<file path="src/rtl/cmd_frame_rx.sv">
// cmd_frame_rx: receives framed serial codewords (start low, data_l bits LSB
// first, stop high) and presents each accepted word on data with an avl toggle.
module cmd_frame_rx #(
    parameter int data_l       = 14,
    parameter int clks_per_bit = 16
) (
    input  logic              clk,
    input  logic              rst,
    input  logic              rx,
    output logic [data_l-1:0] data,
    output logic              avl,
    output logic              busy,
    output logic [3:0]        frame_err
);

    localparam int CW = $clog2(clks_per_bit);
    localparam int IW = $clog2(data_l);

    localparam logic [CW-1:0] CNT_HALF = CW'(clks_per_bit / 2 - 1);
    localparam logic [CW-1:0] CNT_LAST = CW'(clks_per_bit - 1);
    localparam logic [IW-1:0] IDX_LAST = IW'(data_l - 1);

    typedef enum logic [2:0] {
        IDLE,
        START,
        DATA,
        STOP,
        BREAK
    } state_t;

    state_t            state, state_n;
    logic [CW-1:0]     cnt, cnt_n;
    logic [IW-1:0]     idx, idx_n;
    logic [data_l-1:0] sr, sr_n;
    logic [data_l-1:0] data_n;
    logic              avl_n;
    logic              busy_n;
    logic [3:0]        frame_err_n;
    logic [1:0]        sync_q;
    logic              rx_s;

    assign rx_s = sync_q[1];

    // Two-flop synchroniser for the asynchronous command line, idling high.
    always_ff @(posedge clk or negedge rst) begin
        if (!rst) begin
            sync_q <= 2'b11;
        end else begin
            sync_q <= {sync_q[0], rx};
        end
    end

    // Frame state machine: next state, counters, shift register and outputs.
    always_comb begin
        state_n     = state;
        cnt_n       = cnt;
        idx_n       = idx;
        sr_n        = sr;
        data_n      = data;
        avl_n       = avl;
        frame_err_n = frame_err;

        case (state)
            IDLE: begin
                cnt_n = '0;
                if (!rx_s) begin
                    state_n = START;
                end
            end
            START: begin
                if (cnt == CNT_HALF) begin
                    cnt_n = '0;
                    if (!rx_s) begin
                        idx_n   = '0;
                        state_n = DATA;
                    end else begin
                        state_n = IDLE;
                    end
                end else begin
                    cnt_n = cnt + 1'b1;
                end
            end
            DATA: begin
                if (cnt == CNT_LAST) begin
                    cnt_n = '0;
                    sr_n  = {rx_s, sr[data_l-1:1]};
                    if (idx == IDX_LAST) begin
                        state_n = STOP;
                    end else begin
                        idx_n = idx + 1'b1;
                    end
                end else begin
                    cnt_n = cnt + 1'b1;
                end
            end
            STOP: begin
                if (cnt == CNT_LAST) begin
                    cnt_n = '0;
                    if (rx_s) begin
                        data_n      = sr;
                        avl_n       = ~avl;
                        frame_err_n = 4'd0;
                        state_n     = IDLE;
                    end else begin
                        if (frame_err != 4'd15) begin
                            frame_err_n = frame_err + 4'd1;
                        end
                        state_n = BREAK;
                    end
                end else begin
                    cnt_n = cnt + 1'b1;
                end
            end
            BREAK: begin
                cnt_n = '0;
                if (rx_s) begin
                    state_n = IDLE;
                end
            end
            default: begin
                state_n = IDLE;
                cnt_n   = '0;
            end
        endcase

        busy_n = (state == START) || (state == DATA) || (state == STOP);
    end

    // State and datapath registers; reset aborts any frame in progress.
    always_ff @(posedge clk or negedge rst) begin
        if (!rst) begin
            state     <= IDLE;
            cnt       <= '0;
            idx       <= '0;
            sr        <= '0;
            data      <= '0;
            avl       <= 1'b0;
            busy      <= 1'b0;
            frame_err <= 4'd0;
        end else begin
            state     <= state_n;
            cnt       <= cnt_n;
            idx       <= idx_n;
            sr        <= sr_n;
            data      <= data_n;
            avl       <= avl_n;
            busy      <= busy_n;
            frame_err <= frame_err_n;
        end
    end

endmodule

</file>
<file path="config.mk">
export PLATFORM = asap7
export DESIGN_NAME = cmd_frame_rx
export DESIGN_NICKNAME = d
export VERILOG_FILES = /design/src/rtl/cmd_frame_rx.sv
export SDC_FILE = /design/constraint.sdc
export NUM_CORES = 1
export LEC_CHECK = 0
export BUFFER_PORTS_ARGS = -buffer_cell BUFx2_ASAP7_75t_R
export CORE_UTILIZATION = 45
export CORNER = WC
export CTS_CLUSTER_SIZE = 40
export DETAILED_ROUTE_END_ITERATION = 16
export PLACE_DENSITY = 0.65
export SLEW_MARGIN = 10
export SYNTH_ARGS = -nofsm -noshare
export SYNTH_HDL_FRONTEND = slang
export SYNTH_SLANG_ARGS = --single-unit
</file>
<file path="constraint.sdc">
# times in ps, capacitances in fF
create_clock -name clk -period 560 [get_ports clk]
set_input_delay 56 -clock clk [delete_from_list [all_inputs] [get_ports clk]]
set_output_delay 56 -clock clk [all_outputs]
set_load 10 [all_outputs]
</file>
Yosys cells after proc, flatten, opt, wreduce, memory -nomap -nowiden:

Cells that the tools add are included.

* output and inout bits: 20
* register bits: 47
* word-level logic and storage cells: 59
* input bits: 3

* mux-type cells: 19
* eq/ne operators: 16
* reductions and logical operators: 11
* bitwise logic cells: 1
* add/sub/neg operators: 3

Operator list (count)
* 4-bit two-way mux: 8
* 3-bit two-way mux: 7
* 2-bit != test (second input constant): 8
* 4-bit one-hot mux with 2 select lines: 2
* 3-bit one-hot mux with 5 select lines: 1
* 4-bit by 1-bit adder with 4-bit output (second input constant): 3
* 4-bit == test (second input constant): 2
* 3-bit by 2-bit == test with 1-bit output (second input constant): 2
* 3-bit AND reduction: 2
* 6-bit AND reduction: 1
* 5-bit AND reduction: 1
* 4-bit by 3-bit == test with 1-bit output (second input constant): 1
* 4-bit != test (second input constant): 1
* 2-bit nonzero test: 2
* 3-bit by 1-bit == test with 1-bit output (second input constant): 1
* 3-bit == test (second input constant): 1
* 3-bit zero test: 1
* 1-bit logical OR: 2
* 2-bit two-way mux: 1
* 2-bit AND reduction: 1
* 2-bit OR reduction: 1
* 1-bit NOT: 1

Logic depth before layout (Yosys ltp):

Gate-level depths: netlist (run 1).

* depth after elaboration: 4
* depth in mapped cells: 7
* gate-level depth less buffers: 5

Worst setup path after synthesis (run 1):

No wires, ideal clock.

* path type: register to register
* from: reg cnt[0]
* to: reg frame_err[2]
* clock period less this slack: 455.5 ps
* path slack: 104.5 ps
* setup time: 32.5 ps
* data required time: 527.5 ps
* stages on the path, launching flop included: 8
* arrival: 423.0 ps
* path buffers: 2
* cell sequence: DFFASRHQNx1 OR4x2 OR4x1 BUFx6f OR3x1 NAND2x1 OA211x2 BUFx6f

* cells in the longest elaborated chain, start to end: 2

Ends and longest elaborated chain
* start, declared: line 32 `logic [CW-1:0] cnt, cnt_n;`
* start signal, assigned: line 142 `cnt <= cnt_n;`
* 4-bit == test: line 97 `if (cnt == CNT_LAST) begin`
* 3-bit AND reduction (no line)
* end signal, assigned: line 148 `frame_err <= frame_err_n;`
* end, declared: line 13 `output logic [3:0] frame_err`

Every way passes these cells.
A chain may end at the register's enable or synchronous reset.

Worst setup path after layout (run 1):

* from: reg cnt[0]
* to: reg avl

* cells in the longest elaborated chain, start to end: 2

Ends and longest elaborated chain
* 4-bit == test: line 97
* 3-bit AND reduction (no line)
* end signal, assigned: line 146 `avl <= avl_n;`
* end, declared: line 11 `output logic avl,`

Every way passes these cells.

==> flow_summary.json, run 1 <==
{
  "cts_tree": "built",
  "power.internal_uw": 191.8,
  "setup_viol": 0,
  "ys_seq_area_frac": 0.5434,
  "setup_tns_ps": 0,
  "dp.cells": 340,
  "gr-usage-all-layers": 0.05855,
  "synthDistinctLibCells": 27,
  "rows": 31,
  "fin_crit_sh": 0.8669,
  "syn_inst": 216,
  "endpoint_kind": "flip-flop",
  "die_w_um": 10.54,
  "synth_seq_cells": 47,
  "p_switching_uw": 167.1,
  "path_delay_family": "simple AND/OR/NAND/NOR gates",
  "p_leak_nw": 350.6,
  "routabilityCongestion": 0.5453,
  "clk_pin_slew_ps": 77,
  "synth_top_flop_cell": "DFFASRHQNx1",
  "critical_path.max_stage_delay_ps": 131,
  "timing.fmax_ghz": 2.060,
  "p_comb_frac": 0.482,
  "routed_via_density": 6.028,
  "path_max_fanout": 30,
  "period_needed_ps": 485.5,
  "synth.cell_area_um2": 32.79,
  "synth_top_cell_area_share": 0.5434,
  "synth-async-reset-ratio": 1.000,
  "slew_violations": 0,
  "fin_util": 0.5478,
  "final_nets": 292,
  "powerDensity_nw_per_um2": 9243,
  "core_um2": 70.96,
  "cp.arrival_ps": 552,
  "r2r_end": "avl",
  "fin_cells": 352,
  "yosys.area.top_type": "DFFASRHQNx1",
  "area_delta_synth_final_pct": 18.54,
  "drt-total-wl_um": 505,
  "cts.sinks": 47,
  "cp_num_buf_inv": 1,
  "die_area_um2": 111.0,
  "grt_setup_unrepaired": "false",
  "finClkSkew_ps": 10.92,
  "outcome": "complete, no violations",
  "vdd_drop_max_v": 0.002167,
  "clk_latency_ps": 90,
  "clock-root-buffer": "BUFx2",
  "crit_path_top_delay_cell": "DFFASRHQNx1",
  "synthTopCellsByArea": "DFFASRHQNx1, AOI21x1, NAND2x1, OA21x2, AND3x1",
  "clockBufferDepth": 2,
  "hp-class": "input port to async pin",
  "wl_per_cell_um": 1.435,
  "hpwl_um": 355,
  "crit_path_start_kind": "flip-flop",
  "initial_utilization": 0.4621,
  "holdWs_ps": 9.028,
  "reg2reg_depth": 5,
  "critPathKind": "flip-flop to flip-flop",
  "grt_pass1_vias": 1841,
  "p_seq_frac": 0.407,
  "cts-resized-gates": 0,
  "numCtsBuffers": 5,
  "final_area_um2": 38.87,
  "drtPass1Iterations": 3,
  "gr-total-overflow": 0,
  "grt_first_pass_wirelength_um": 840,
  "worstPathRequired_ps": 627,
  "swShare": 0.4652,
  "max_slew_margin": 0.3937,
  "crit_chain": "OR4x2 > OR4x1 > NOR2x1 > BUFx6f > XNOR2x2",
  "num_vias": 2122,
  "clkPwrFrac": 0.111,
  "synth_area_per_cell_um2": 0.1518,
  "ys_warn_count": 1,
  "drive_above_1_share": 0.2448,
  "grt_max_degree": 31,
  "ioPinCount": 23,
  "drv_cap": 0,
  "ant_nets": 0,
  "r2r_start": "cnt[0]",
  "fp.dieH_um": 10.54,
  "worst_pin_slew_ps": 194.0,
  "portBuffers": 22,
  "htree_levels": 2,
  "num_antenna_cells": 0,
  "placed_area_um2": 37.66,
  "finalHoldViolations": 0,
  "dr.first_iter.drc_count": 113,
  "final_cell_mix": "DFFASRHQNx1, TIEHIx1, BUFx2",
  "drc": 0,
  "r2r_setup_slack_ps": 75
}
-- registers in the layout, indices dropped and copies added (netlist names) --
register and cells:
cnt 4, avl 1, sr 14, busy 1, sync_q 2, data 14, state 3, idx 4
frame_err 4
-- through the flow --
stage                     worst slack [ps]  power [mW]
after global placement               85.61      0.3203
final                                74.53      0.3593
after detailed placement             82.17      0.3215
after CTS                            70.06      0.3603
after floorplan                      104.5      0.2963
after global routing                 57.10      0.3716
-- area by class of cell --
class                           count  area (um^2)
Clock buffer                        5       0.3645
Multi-Input combinational cell    127        12.57
Timing Repair Buffer               32        2.435
Fill cell                         380        32.09
Tap cell                           62        1.808
Tie cell                           47        2.056
Inverter                           29        1.268
Sequential cell                    47        17.82
Clock inverter                      3       0.5540
-- repair_timing --
item / in CTS / in global routing
endpoints found under the hold margin: 26 / 1
setup buffers: 0 / 0
endpoints found under the setup margin: 0 / 0
hold buffers: 3 / 1
-- cell usage after synthesis (2+ instances only) --
cell type / number
DFFASRHQNx1: 47
INVx1: 29
NAND2x1: 24
AND3x1: 21
OA21x2: 19
AOI21x1: 18
AO21x1: 8
NOR2x1: 8
BUFx2: 7
OR3x1: 7
OAI21x1: 3
OR4x1: 3
AND2x2: 2
AND5x1: 2
BUFx3: 2
BUFx6f: 2
OA211x2: 2
OR2x2: 2
XNOR2x2: 2
-- worst max path at each step --
stage / from / to / slack (ps) / depth (start not counted)
after floorplan: cnt[0] / frame_err[2] / 105 / 7
after global placement: cnt[0] / avl / 86 / 5
after detailed placement: cnt[0] / avl / 82 / 5
after CTS: cnt[0] / avl / 70 / 5
after global routing: cnt[0] / avl / 57 / 5
final: cnt[0] / avl / 75 / 5
-- power groups by stage --
| stage | clock (mW) | combinational (mW) | sequential (mW) |
|---|---|---|---|
| floorplan | 0 | 0.153 | 0.143 |
| CTS | 0.0403 | 0.174 | 0.146 |
| finish | 0.0399 | 0.173 | 0.146 |
| global route | 0.0425 | 0.180 | 0.149 |
| global placement | 0 | 0.172 | 0.148 |
| detailed placement | 0 | 0.173 | 0.149 |
-- metal layers --
layer	GRT usage	routed length (um)	part of all wire	up-vias
M1	-	-	-	807
M2	0.1473	214	0.42	1205
M3	0.1029	232	0.46	94
M4	0.01972	43	0.085	16
M5	0.02014	15	0.030	0
M6	0	0	0	0
M7	0	0	0	-
-- logic make-up (layout without fill, tap and decap cells) --
family	Yosys count	after routing	synth area share
compound gates	51	51	0.1667
xor+xnor	3	3	0.01467
buf+inv	41	69	0.07203
flops	47	47	0.5434
other cells	1	47	0.001334
simple gates	73	73	0.2019
(Power assumes the default switching activity.)
==> run 2, diff against run 1 <==
- BUFFER_PORTS_ARGS: -buffer_cell BUFx2_ASAP7_75t_R -> -buffer_cell BUFx4_ASAP7_75t_R
- REMOVE_ABC_BUFFERS: not set -> 1
- clock period: 560 -> 625 ps (I/O delays scaled with it)
==> run 2 against run 1 <==
Effect of this change: critical path depth is the same; first-iteration DRC count is 48% lower; global-route usage decreased by 0.074 points; via count is 2.5% lower; flip-flop and latch count stayed put.
==> flow_summary.json, run 2 (synthesized netlist as in run 1, its figures left out) <==
{
  "grt_pass1_vias": 1945,
  "clk_pin_slew_ps": 67,
  "cts-resized-gates": 0,
  "worstPathRequired_ps": 684,
  "portBuffers": 22,
  "fin_crit_sh": 0.8311,
  "area_delta_synth_final_pct": 18.94,
  "outcome": "complete, no violations",
  "path_max_fanout": 17,
  "finalHoldViolations": 0,
  "holdWs_ps": 21.00,
  "power.internal_uw": 177.6,
  "p_switching_uw": 145.0,
  "swShare": 0.4489,
  "drive_above_1_share": 0.2396,
  "grt_first_pass_wirelength_um": 843,
  "hp-class": "input port to async pin",
  "crit_path_start_kind": "flip-flop",
  "worst_pin_slew_ps": 238.9,
  "cp.arrival_ps": 578,
  "pre_cts_ws_ps": 112.2,
  "vdd_drop_max_v": 0.002218,
  "grt_setup_unrepaired": "false",
  "gr-usage-all-layers": 0.05780,
  "grt_max_degree": 48,
  "crit_path_top_delay_cell": "DFFASRHQNx1",
  "clk_latency_ps": 83,
  "numCtsBuffers": 5,
  "setup_ws_ps": 105.6,
  "rows": 31,
  "path_delay_family": "simple AND/OR/NAND/NOR gates",
  "clock-root-buffer": "BUFx2",
  "critical_path.max_stage_delay_ps": 129,
  "die_w_um": 10.54,
  "slew_violations": 0,
  "p_seq_frac": 0.409,
  "setup_viol": 0,
  "max_slew_margin": 0.2535,
  "wl_m4_um": 30,
  "hpwl_um": 345.4,
  "timing.fmax_ghz": 1.925,
  "drt-total-wl_um": 492,
  "wl_per_cell_um": 1.406,
  "p_leak_nw": 371.0,
  "initial_utilization": 0.4621,
  "die_area_um2": 111.0,
  "setup_tns_ps": 0,
  "crit_chain": "OR4x2 > OR4x1 > NOR2x1 > BUFx6f > OA21x2",
  "drtPass1Iterations": 4,
  "drv_cap": 0,
  "clkPwrFrac": 0.095,
  "num-fill-cells": 381,
  "final_nets": 290,
  "period_needed_ps": 519.4,
  "ant_nets": 0,
  "critPathKind": "flip-flop to flip-flop",
  "powerDensity_nw_per_um2": 8280,
  "fp.dieH_um": 10.54,
  "ioPinCount": 23,
  "cp_num_buf_inv": 1,
  "wl_m3_um": 241,
  "largestRegisters": "data (14), sr (14)",
  "core_um2": 70.96,
  "m2_length_um": 206,
  "dr.first_iter.drc_count": 59,
  "endpoint_kind": "flip-flop",
  "routed_via_density": 5.911,
  "num_antenna_cells": 0,
  "drc": 0,
  "clockBufferDepth": 2,
  "num_vias": 2069,
  "final_cell_mix": "DFFASRHQNx1, TIEHIx1, INVx1",
  "cts_tree": "built",
  "p_comb_frac": 0.497,
  "routabilityCongestion": 0.5256,
  "htree_levels": 2,
  "finClkSkew_ps": 10.80,
  "gr-total-overflow": 0,
  "cts.sinks": 47
}
## run 2: final timing paths
path	end	depth (start not counted)	start	slack, ps
max	data[11]	5	cnt[0]	106
min	data[9]	2	rst	21
max reg2reg	data[11]	5	cnt[0]	106
min reg2reg	sync_q[1]	1	sync_q[0]	66
max in group asynchronous	sync_q[0]	2	rst	497
min in group clk	sync_q[0]	3	rx	35
## run 2: power by group through the flow
stage               combinational [mW]  clock [mW]  sequential [mW]
global placement                 0.160           0            0.134
global route                     0.168      0.0334            0.134
finish                           0.160      0.0306            0.132
CTS                              0.161      0.0315            0.132
floorplan                        0.129           0            0.131
detailed placement               0.161           0            0.134
## run 2: final cells by class
class / instances / area, um^2 / area share
clock inverters: 2 / 0.1458 / 0.003738
well taps: 62 / 1.808 / 0.04636
flip-flops and latches: 47 / 17.82 / 0.4568
multi-input cells: 127 / 12.57 / 0.3222
repair buffers: 30 / 2.901 / 0.07439
inverters: 29 / 1.268 / 0.03252
clock buffers: 6 / 0.4374 / 0.01121
tie cells: 47 / 2.056 / 0.05271
## run 2: repair_timing
item                                   4_1_cts  5_1_grt
hold buffers                                 1        2
setup buffers                                0        0
setup endpoints to repair                    0        0
endpoints found under the hold margin        1        3
## run 2: metal layers
| metal | track usage | vias to the layer above | share of wire |
|---|---|---|---|
| M6 | 0 | 0 | 0 |
| M7 | 0 | - | 0 |
| M4 | 0.02045 | 17 | 0.061 |
| M2 | 0.1316 | 1184 | 0.42 |
| M5 | 0.01596 | 0 | 0.026 |
| M3 | 0.1152 | 65 | 0.49 |
| M1 | - | 803 | - |
## run 2: through the flow
step	power, mW	std cells	util	area (um^2)
final	0.3229	350	0.5496	39.00
after global routing	0.3355	350	0.5496	39.00
after CTS	0.3244	348	0.5476	38.86
after detailed placement	0.2946	339	0.5383	38.20
after global placement	0.2938	339	0.5383	38.20
after floorplan	0.2598	250	-	33.71
